[src/rtl/pipe_pkg.sv]
// rtl/pipe_pkg.sv - shared encodings and helpers for the RV32I memory stage
package pipe_pkg;

  localparam logic [1:0] ALU_SRC = 2'b00;
  localparam logic [1:0] MEM_SRC = 2'b01;
  localparam logic [1:0] PC_SRC  = 2'b10;

  localparam logic [2:0] F3_B  = 3'b000;
  localparam logic [2:0] F3_H  = 3'b001;
  localparam logic [2:0] F3_W  = 3'b010;
  localparam logic [2:0] F3_BU = 3'b100;
  localparam logic [2:0] F3_HU = 3'b101;

  typedef enum logic {
    MEM_IDLE = 1'b0,
    MEM_WAIT = 1'b1
  } mem_state_t;

  // funct3[1:0] carries the access size for both signed and unsigned forms
  function automatic logic is_aligned(input logic [2:0] funct3, input logic [1:0] off);
    case (funct3[1:0])
      2'b01:   is_aligned = (off[0] == 1'b0);
      2'b10:   is_aligned = (off == 2'b00);
      default: is_aligned = 1'b1;
    endcase
  endfunction

  function automatic logic [3:0] store_be(input logic [2:0] funct3, input logic [1:0] off);
    case (funct3[1:0])
      2'b00:   store_be = 4'b0001 << off;
      2'b01:   store_be = 4'b0011 << off;
      default: store_be = 4'b1111;
    endcase
  endfunction

  function automatic logic [31:0] store_data(input logic [2:0] funct3, input logic [31:0] wd);
    case (funct3[1:0])
      2'b00:   store_data = {4{wd[7:0]}};
      2'b01:   store_data = {2{wd[15:0]}};
      default: store_data = wd;
    endcase
  endfunction

endpackage

[src/rtl/load_align.sv]
// rtl/load_align.sv - selects the addressed byte/halfword of a read word and extends it
module load_align
  import pipe_pkg::*;
(
  input  logic [1:0]  addr,
  input  logic [2:0]  funct3,
  input  logic [31:0] rdata,
  output logic [31:0] data
);

  logic [7:0]  byteSel;
  logic [15:0] halfSel;

  always_comb begin
    byteSel = rdata[7:0];
    case (addr)
      2'b00: byteSel = rdata[7:0];
      2'b01: byteSel = rdata[15:8];
      2'b10: byteSel = rdata[23:16];
      2'b11: byteSel = rdata[31:24];
      default: byteSel = rdata[7:0];
    endcase
  end

  assign halfSel = addr[1] ? rdata[31:16] : rdata[15:0];

  always_comb begin
    data = rdata;
    case (funct3)
      F3_B:    data = {{24{byteSel[7]}}, byteSel};
      F3_BU:   data = {24'b0, byteSel};
      F3_H:    data = {{16{halfSel[15]}}, halfSel};
      F3_HU:   data = {16'b0, halfSel};
      default: data = rdata;
    endcase
  end

endmodule

[src/rtl/stage_memory.sv]
// rtl/stage_memory.sv - RV32I memory stage: stage register, data-memory handshake, load alignment
module stage_memory
  import pipe_pkg::*;
#(
  parameter int TIMEOUT_CYCLES = 255
) (
  input  logic        clk,
  input  logic        rst,
  input  logic [1:0]  regSrcE,
  input  logic        regWriteE,
  input  logic        memReadE,
  input  logic        memWriteE,
  input  logic [2:0]  funct3E,
  input  logic [4:0]  rdAddrE,
  input  logic [31:0] aluResultE,
  input  logic [31:0] writeDataE,
  input  logic [31:0] pcPlus4E,
  output logic        dmemReq,
  output logic        dmemWe,
  output logic [31:0] dmemAddr,
  output logic [31:0] dmemWdata,
  output logic [3:0]  dmemBe,
  input  logic [31:0] dmemRdata,
  input  logic        dmemAck,
  output logic        stallM,
  output logic [1:0]  regSrcM,
  output logic        regWriteM,
  output logic [4:0]  rdAddrM,
  output logic [31:0] aluResultM,
  output logic [31:0] readDataM,
  output logic [31:0] pcPlus4M,
  output logic        misalignM,
  output logic        busErrM
);

  localparam int CNT_W = ($clog2(TIMEOUT_CYCLES) > 8) ? $clog2(TIMEOUT_CYCLES) : 8;
  localparam logic [CNT_W-1:0] CNT_LAST = CNT_W'(TIMEOUT_CYCLES - 1);

  logic [1:0]  regSrcR;
  logic        regWriteR;
  logic        memReadR;
  logic        memWriteR;
  logic [2:0]  funct3R;
  logic [4:0]  rdAddrR;
  logic [31:0] aluResultR;
  logic [31:0] writeDataR;
  logic [31:0] pcPlus4R;

  mem_state_t       state;
  logic [CNT_W-1:0] waitCnt;

  logic        memOp;
  logic        aligned;
  logic        active;
  logic        misalign;
  logic        timeout;
  logic [31:0] loadData;

  // Stage register: a stalled instruction stays put until its access resolves
  always_ff @(posedge clk) begin
    if (rst) begin
      regSrcR    <= ALU_SRC;
      regWriteR  <= 1'b0;
      memReadR   <= 1'b0;
      memWriteR  <= 1'b0;
      funct3R    <= 3'b000;
      rdAddrR    <= 5'd0;
      aluResultR <= 32'd0;
      writeDataR <= 32'd0;
      pcPlus4R   <= 32'd0;
    end else if (!stallM) begin
      regSrcR    <= regSrcE;
      regWriteR  <= regWriteE;
      memReadR   <= memReadE;
      memWriteR  <= memWriteE;
      funct3R    <= funct3E;
      rdAddrR    <= rdAddrE;
      aluResultR <= aluResultE;
      writeDataR <= writeDataE;
      pcPlus4R   <= pcPlus4E;
    end
  end

  assign memOp    = memReadR | memWriteR;
  assign aligned  = is_aligned(funct3R, aluResultR[1:0]);
  assign active   = memOp & aligned;
  assign misalign = memOp & ~aligned;
  assign timeout  = (state == MEM_WAIT) & (waitCnt == CNT_LAST) & ~dmemAck;

  always_ff @(posedge clk) begin
    if (rst) begin
      state   <= MEM_IDLE;
      waitCnt <= '0;
    end else begin
      case (state)
        MEM_IDLE: begin
          if (active && !dmemAck) begin
            state   <= MEM_WAIT;
            waitCnt <= '0;
          end
        end
        MEM_WAIT: begin
          if (dmemAck || timeout || !active) begin
            state   <= MEM_IDLE;
            waitCnt <= '0;
          end else begin
            waitCnt <= waitCnt + 1'b1;
          end
        end
        default: begin
          state   <= MEM_IDLE;
          waitCnt <= '0;
        end
      endcase
    end
  end

  assign dmemReq   = active;
  assign dmemWe    = memWriteR;
  assign dmemAddr  = {aluResultR[31:2], 2'b00};
  assign dmemWdata = store_data(funct3R, writeDataR);
  assign dmemBe    = !active   ? 4'b0000 :
                     memWriteR ? store_be(funct3R, aluResultR[1:0]) : 4'b1111;

  assign stallM = active & ~dmemAck & ~timeout;

  load_align u_load_align (
    .addr   (aluResultR[1:0]),
    .funct3 (funct3R),
    .rdata  (dmemRdata),
    .data   (loadData)
  );

  // Writeback only sees a register write once the instruction has really completed
  assign regSrcM    = regSrcR;
  assign regWriteM  = regWriteR & ~stallM & ~misalign & ~timeout;
  assign rdAddrM    = rdAddrR;
  assign aluResultM = aluResultR;
  assign pcPlus4M   = pcPlus4R;
  assign readDataM  = (memReadR && active && dmemAck) ? loadData : 32'd0;
  assign misalignM  = misalign;
  assign busErrM    = timeout;

endmodule

[config.mk]
export PLATFORM = asap7
export DESIGN_NAME = stage_memory
export DESIGN_NICKNAME = d
export VERILOG_FILES = /design/src/rtl/pipe_pkg.sv /design/src/rtl/load_align.sv /design/src/rtl/stage_memory.sv
export SDC_FILE = /design/constraint.sdc
export NUM_CORES = 1
export LEC_CHECK = 0
export ABC_AREA = 1
export BUFFER_PORTS_ARGS = -buffer_cell BUFx2_ASAP7_75t_R
export CAP_MARGIN = 20
export CORE_UTILIZATION = 24
export CORNER = BC
export CTS_CLUSTER_DIAMETER = 30
export DETAILED_ROUTE_END_ITERATION = 8
export PLACE_DENSITY = 0.48
export SLEW_MARGIN = 20
export SYNTH_ARGS = -nofsm -noshare
export SYNTH_HDL_FRONTEND = slang
export SYNTH_SLANG_ARGS = --single-unit
[constraint.sdc]
# times in ps, capacitances in fF
create_clock -name clk -period 670 [get_ports clk]
set_clock_uncertainty 20 [all_clocks]
set_input_delay 100.5 -clock clk [delete_from_list [all_inputs] [get_ports clk]]
set_output_delay 100.5 -clock clk [all_outputs]
set_load 0.5 [all_outputs]
==> results of run 1 <==
[metrics by stage]
step / setup WS, ps / cell area, sq um / hold slack [ps]
finish: 140.3 / 126.2 / 16.21
global route: 110.0 / 126.2 / 16.83
CTS: 126.5 / 125.5 / 16.52
detailed placement: 195.5 / 119.3 / 16.16
global placement: 200.9 / 119.3 / 15.89
floorplan: 336.4 / 98.74 / 15.13
[worst register-to-register path, stage by stage, from the launching register on]
cell	delay, ps
DFFHQNx1_ASAP7_75t_R	108
NOR2x1_ASAP7_75t_R	32
NAND2x1_ASAP7_75t_R	25
NAND3x2_ASAP7_75t_R	15
NOR3x2_ASAP7_75t_R	40
BUFx6f_ASAP7_75t_R	30
BUFx16f_ASAP7_75t_R	17
BUFx16f_ASAP7_75t_R	58
OAI21x1_ASAP7_75t_R	39
AOI21x1_ASAP7_75t_R	13
[worst paths after layout]
kind / start / endpoint / slack (ps) / depth (start not counted)
hold / removal: writeDataR[28]$_SDFFE_PP0N_ / writeDataR[28]$_SDFFE_PP0N_ / 16 / 1
hold reg to reg: writeDataR[28]$_SDFFE_PP0N_ / writeDataR[28]$_SDFFE_PP0N_ / 16 / 1
setup reg to reg: funct3R[1]$_SDFFE_PP0N_ / writeDataR[24]$_SDFFE_PP0N_ / 262 / 9
setup / recovery: funct3R[1]$_SDFFE_PP0N_ / readDataM[16] / 140 / 6
[layer usage]
metal / vias to the layer above / share of wire [%] / GRT usage [%] / routed length, um
M2: 3798 / 39 / 14.01 / 1060
M3: 472 / 40 / 11.01 / 1079
M6: 0 / 0 / 0 / 0
M5: 2 / 6.2 / 3.216 / 167
M4: 167 / 15 / 5.414 / 398
M1: 3064 / - / - / -
M7: - / 0 / 0 / 0
[kinds of logic after synthesis]
group,share of synthesized area (%)
AOI/OAI and AO/OA,38.38
buffers and inverters,13.38
and+or+nand+nor,12.84
DFF,34.86
xor gates and xnor gates,0.4875
other,0.04432
[registers in the layout (all words and copies together) (netlist names)]
register,cells
aluResultM,32
dmemWe,1
funct3R,3
memReadR,1
pcPlus4M,32
rdAddrM,5
regSrcM,2
regWriteR,1
state,1
waitCnt,8
writeDataR,32
[cell type report]
type | instances | area [sq um] | area share [%]
multi-input cells | 462 | 51.03 | 40.44
flip-flops and latches | 118 | 34.41 | 27.27
repair buffers | 327 | 24.61 | 19.50
clock buffers | 26 | 5.730 | 4.541
inverters | 123 | 5.497 | 4.356
well taps | 148 | 4.316 | 3.420
clock inverters | 6 | 0.5103 | 0.4044
tie cells | 2 | 0.08748 | 0.06932
[where the power goes]
part	switching (mW)	internal (mW)	leakage, nW
combinational	0.119	0.100	43.8
sequential	0.0248	0.296	18.9
clock	0.125	0.248	5.90
total	0.269	0.644	68.5
[layout by cell type, fill, tap and decap left out, drive strengths merged]
cell	Yosys	final
NOR3	3	3
OR3	1	1
TIELO	1	2
OAI21	110	110
AO21	28	28
NAND2	65	65
OR2	2	2
AO221	9	9
OA211	1	1
AOI22	3	3
XOR2	3	3
AND2	12	12
INV	123	129
NOR2	33	33
OR4	2	2
AOI21	157	157
NAND3	10	10
OA21	18	18
DFFHQN	118	118
AND4	1	1
BUF	97	353
OA22	4	4
==> results_dict.tcl, run 1 <==
set metrics [dict create \
    grtUsageTotal_pct 6.737 \
    route.detailed.vias_per_inst 6.191 \
    final_max_slew_viol_count 0 \
    num_vias 7503 \
    critPathBufInv 2 \
    syn_to_final_growth_pct 27.86 \
    cts_tree "done" \
    path_clk_slew_ps 11 \
    worst_slew_pin_slew_ps 177.5 \
    cp.required_ps 550 \
    min-delay-path-class "reg -> reg" \
    die_footprint_sq_um 496.3 \
    final-instance-count-excl-fill 1212 \
    timing.critical_path.arrival_ps 409 \
    yosys_register_bits 118 \
    clock_sinks 118 \
    post-route-min-period_ps 529.7 \
    synthDominantCellAreaShare_pct 34.86 \
    power.static_leakage_nw 68.51 \
    critical-path-top-delay-family "simple AND/OR/NAND/NOR gates" \
    grt_setup_unrepaired "no" \
    fin_tns_setup_ps 0 \
    crit_top_cell "NAND2x1_ASAP7_75t_R" \
    via_count_of_the_first_global_routing_pass 7496 \
    cts_root_buf "BUFx4_ASAP7_75t_R" \
    netlist_area_sq_um 98.69 \
    worst_path_max_delay_cell "DFFHQNx1_ASAP7_75t_R" \
    final_layout_size_suffix_gt1_share_pct 38.25 \
    timing_worst_setup_path_type "reg -> out" \
    synth.most_common_cell "AOI21x1_ASAP7_75t_R" \
    n_antenna_cell 0 \
    yosysUniqueCellTypes 30 \
    final_util_pct 31.19 \
    dp.cells 1178 \
    finalSetupViolCount 0 \
    routed_wl_um 2706 \
    critPathCaptureType "output port" \
    post_synthesis_average_cell_area_sq_um 0.1232 \
    drt_first_pass_iters 4 \
    synthTopCellsByArea "DFFHQNx1_ASAP7_75t_R (35%), AOI21x1_ASAP7_75t_R (19%), OAI21x1_ASAP7_75t_R (13%), NAND2x1_ASAP7_75t_R (5.8%), INVx1_ASAP7_75t_R (5.3%)" \
    critical_path_s_largest_stage_delay_ps 101 \
    core_sq_um 404.6 \
    synthArstFlopShare_pct 0 \
    peakVddDrop_v 0.001971 \
    drv_cap 0 \
    initial_core_util_pct 24.39 \
    remaining_max_slew_budget_at_the_tightest_pin_pct 44.54 \
    hold_viol 0 \
    post_synth_inst_count 801 \
    final_antenna_net_count 0 \
    clk-insertion-delay-late_ps 69 \
    rows 74 \
    drt_drc_violations_left 0 \
    number_of_warnings_issued_by_yosys 1 \
    grt_pass1_wl_um 4161 \
    cts_inserted_buffers 17 \
    outcome "completed" \
    cts_hold_repair_buffers 0 \
    cts.repair.resized 0 \
    timing.critical_path.cells "NAND2x1 > INVx2 > NAND2x1 > AO21x1 > AOI21x1 > BUFx2" \
    timing.final.crit_share_pct 79.06 \
    post-cts-setup-buffers 0 \
    synth_sequential_area_ratio_pct 34.86 \
    dpl.hpwl_um 2128 \
    maximum_number_of_pins_on_one_net_before_global_route_repair 107 \
    cts-htree-levels 4 \
    final_nets 1195 \
    filler_cell_count 1954 \
    post-synth-top-area-cell "DFFHQNx1_ASAP7_75t_R" \
    cts_buffer_depth 2 \
    ios 321 \
    powerDensity_nw_per_um2 7235 \
    setup.worst_path.start_class "flop" \
    first_iter_violations 158 \
    portBuffers 318 \
    synth.top_cells.by_count "AOI21x1_ASAP7_75t_R (157), INVx1_ASAP7_75t_R (119), DFFHQNx1_ASAP7_75t_R (118), OAI21x1_ASAP7_75t_R (110), BUFx2_ASAP7_75t_R (69)" \
    cp_max_fo 25 \
    ys.flop_type "DFFHQNx1_ASAP7_75t_R" \
    gp_routability_congestion 0.5464 \
    finalPower_mw 0.9130 \
    die_width_um 22.28 \
    routedWlPerCell_um 2.233 \
    clock.fmax_mhz 1888 \
    die_h_um 22.28 \
    sum_of_overflow_across_all_layers_after_global_routing 0 \
]
Note: power is estimated with default switching activity, not from simulation.
==> run 2, diff against run 1 <==
- ABC_AREA: 1 -> 0
- clock period: 670 -> 525 ps (I/O delays scaled with it)
==> results_dict.tcl, run 2 <==
set metrics [dict create \
    final_antenna_net_count 0 \
    yosys_register_bits 118 \
    setup_ws_ps 69.31 \
    post_synthesis_average_cell_area_sq_um 0.1164 \
    post-synth-top-area-cell "DFFHQNx1_ASAP7_75t_R" \
    final_nets 1205 \
    cts_inserted_buffers 17 \
    initial_core_util_pct 24.20 \
    outcome "completed" \
    timing.critical_path.arrival_ps 357 \
    path_clk_slew_ps 12 \
    critical-path-top-delay-family "simple AND/OR/NAND/NOR gates" \
    cts_root_buf "BUFx4_ASAP7_75t_R" \
    post-cts-setup-buffers 0 \
    cts-htree-levels 4 \
    timing_worst_setup_path_type "reg -> out" \
    core_sq_um 400.3 \
    routed_wl_um 3013 \
    clock.fmax_mhz 2194 \
    fin_tns_setup_ps 0 \
    cts_tree "done" \
    num_vias 8477 \
    rows 74 \
    synthDominantCellAreaShare_pct 35.52 \
    grtUsageTotal_pct 7.192 \
    synthTopCellsByArea "DFFHQNx1_ASAP7_75t_R (36%), OA211x2_ASAP7_75t_R (15%), AO21x1_ASAP7_75t_R (13%), BUFx2_ASAP7_75t_R (7.9%), OA21x2_ASAP7_75t_R (5.5%)" \
    cts.repair.resized 0 \
    portBuffers 318 \
    drt_first_pass_iters 4 \
    clk-insertion-delay-late_ps 62 \
    min-delay-path-class "reg -> reg" \
    synth.top_cells.by_count "AO21x1_ASAP7_75t_R (148), OA211x2_ASAP7_75t_R (122), INVx1_ASAP7_75t_R (121), DFFHQNx1_ASAP7_75t_R (118), BUFx2_ASAP7_75t_R (105)" \
    powerDensity_nw_per_um2 9783 \
    hold_viol 0 \
    sum_of_overflow_across_all_layers_after_global_routing 0 \
    ys.flop_type "DFFHQNx1_ASAP7_75t_R" \
    setup.worst_path.start_class "flop" \
    remaining_max_slew_budget_at_the_tightest_pin_pct 19.28 \
    routedWlPerCell_um 2.466 \
    die_h_um 22.09 \
    via_count_of_the_first_global_routing_pass 7949 \
    synthArstFlopShare_pct 0 \
    final_max_slew_viol_count 0 \
    number_of_warnings_issued_by_yosys 1 \
    post_synth_inst_count 832 \
    dpl.hpwl_um 2129 \
    synth.most_common_cell "AO21x1_ASAP7_75t_R" \
    first_iter_violations 156 \
    final_layout_size_suffix_gt1_share_pct 54.47 \
    synth_sequential_area_ratio_pct 35.52 \
    yosysUniqueCellTypes 28 \
    drt_drc_violations_left 0 \
    timing.final.crit_share_pct 86.80 \
    post-route-min-period_ps 455.7 \
    worst_slew_pin_slew_ps 258.3 \
    die_footprint_sq_um 488.0 \
    grt_pass1_wl_um 4390 \
    filler_cell_count 1955 \
    final_common_cell "BUFx2_ASAP7_75t_R" \
    dp_slack_ps 105.8 \
    peakVddDrop_v 0.002915 \
    cp_max_fo 41 \
    grt_setup_unrepaired "no" \
    netlist_area_sq_um 96.88 \
    power.static_leakage_nw 72.80 \
    cts_buffer_depth 2 \
    syn_to_final_growth_pct 26.11 \
    layout.cells.most_common_list "BUFx2_ASAP7_75t_R (318), AO21x1_ASAP7_75t_R (148), OA211x2_ASAP7_75t_R (122)" \
    n_antenna_cell 0 \
    gp_routability_congestion 0.5687 \
    route.detailed.vias_per_inst 6.937 \
    timing.critical_path.cells "OR4x1 > OR5x1 > OR3x2 > NAND2x2 > INVx1 > BUFx2" \
    critical_path_s_largest_stage_delay_ps 75 \
    critPathCaptureType "output port" \
    cp.required_ps 426 \
    clock_sinks 118 \
    drv_cap 0 \
    cts_hold_repair_buffers 0 \
    critPathBufInv 2 \
    finalSetupViolCount 0 \
    ios 321 \
    die_width_um 22.09 \
    maximum_number_of_pins_on_one_net_before_global_route_repair 112 \
    worst_path_max_delay_cell "NAND2x2_ASAP7_75t_R" \
]
[run 2: cell families after synthesis]
group | Yosys count | share of synthesized area [%]
other | 1 | 0.04515
DFF | 118 | 35.52
and+or+nand+nor | 126 | 11.74
AOI/OAI and AO/OA | 348 | 37.25
xor gates and xnor gates | 1 | 0.1655
buffers and inverters | 238 | 15.29
[run 2: routing by layer]
layer	global-route usage, %	vias to the layer above	wire, um
M7	0	-	0
M6	0	0	0
M5	3.886	0	249
M4	3.331	181	324
M3	11.78	568	1187
M2	16.82	4447	1251
M1	-	3281	-
[run 2: area by class of cell]
| cell class | count | area [sq um] | area share, % |
|---|---|---|---|
| multi-input combinational | 475 | 47.63 | 38.99 |
| clock buffer | 26 | 5.963 | 4.881 |
| tie | 2 | 0.08748 | 0.07160 |
| tap | 148 | 4.316 | 3.532 |
| timing repair buffer | 326 | 24.00 | 19.64 |
| clock inverter | 6 | 0.4666 | 0.3819 |
| sequential | 118 | 34.41 | 28.16 |
| inverter | 121 | 5.307 | 4.344 |
[run 2: path summary, 6_finish.rpt]
kind | from | endpoint | slack [ps] | cells past startpoint
max | waitCnt[2]$_SDFFE_PP0P_ | stallM | 69 | 6
min | waitCnt[7]$_SDFFE_PP0P_ | waitCnt[7]$_SDFFE_PP0P_ | 21 | 1
max reg2reg | waitCnt[2]$_SDFFE_PP0P_ | writeDataR[31]$_SDFFE_PP0N_ | 84 | 6
min reg2reg | waitCnt[7]$_SDFFE_PP0P_ | waitCnt[7]$_SDFFE_PP0P_ | 21 | 1
[run 2: power by group]
part	total, mW	switching [mW]	leakage (nW)	internal [mW]
clock	0.489	0.159	6.13	0.330
sequential	0.396	0.0168	18.9	0.380
combinational	0.309	0.132	47.8	0.177
total	1.20	0.309	72.8	0.886
[run 2: per-stage QoR]
stage / util [%] / area [sq um] / std cells / power, mW / hold slack, ps
3_5_place_dp: 28.92 / 115.8 / 1190 / 0.7164 / 21.03
6_report: 30.52 / 122.2 / 1222 / 1.195 / 20.97
2_1_floorplan: - / 96.93 / 833 / 0.6229 / 18.97
3_3_place_gp: 28.92 / 115.8 / 1190 / 0.7169 / 21.14
4_1_cts: 30.52 / 122.2 / 1222 / 1.206 / 20.88
5_1_grt: 30.52 / 122.2 / 1222 / 1.234 / 19.46
[run 2: worst register-to-register path, stage delays in order (launching register included)]
cell	delay, ps
DFFHQNx1_ASAP7_75t_R	53
OR4x1_ASAP7_75t_R	31
OR5x1_ASAP7_75t_R	36
OR3x2_ASAP7_75t_R	63
NAND2x2_ASAP7_75t_R	76
BUFx6f_ASAP7_75t_R	50
OA211x2_ASAP7_75t_R	101
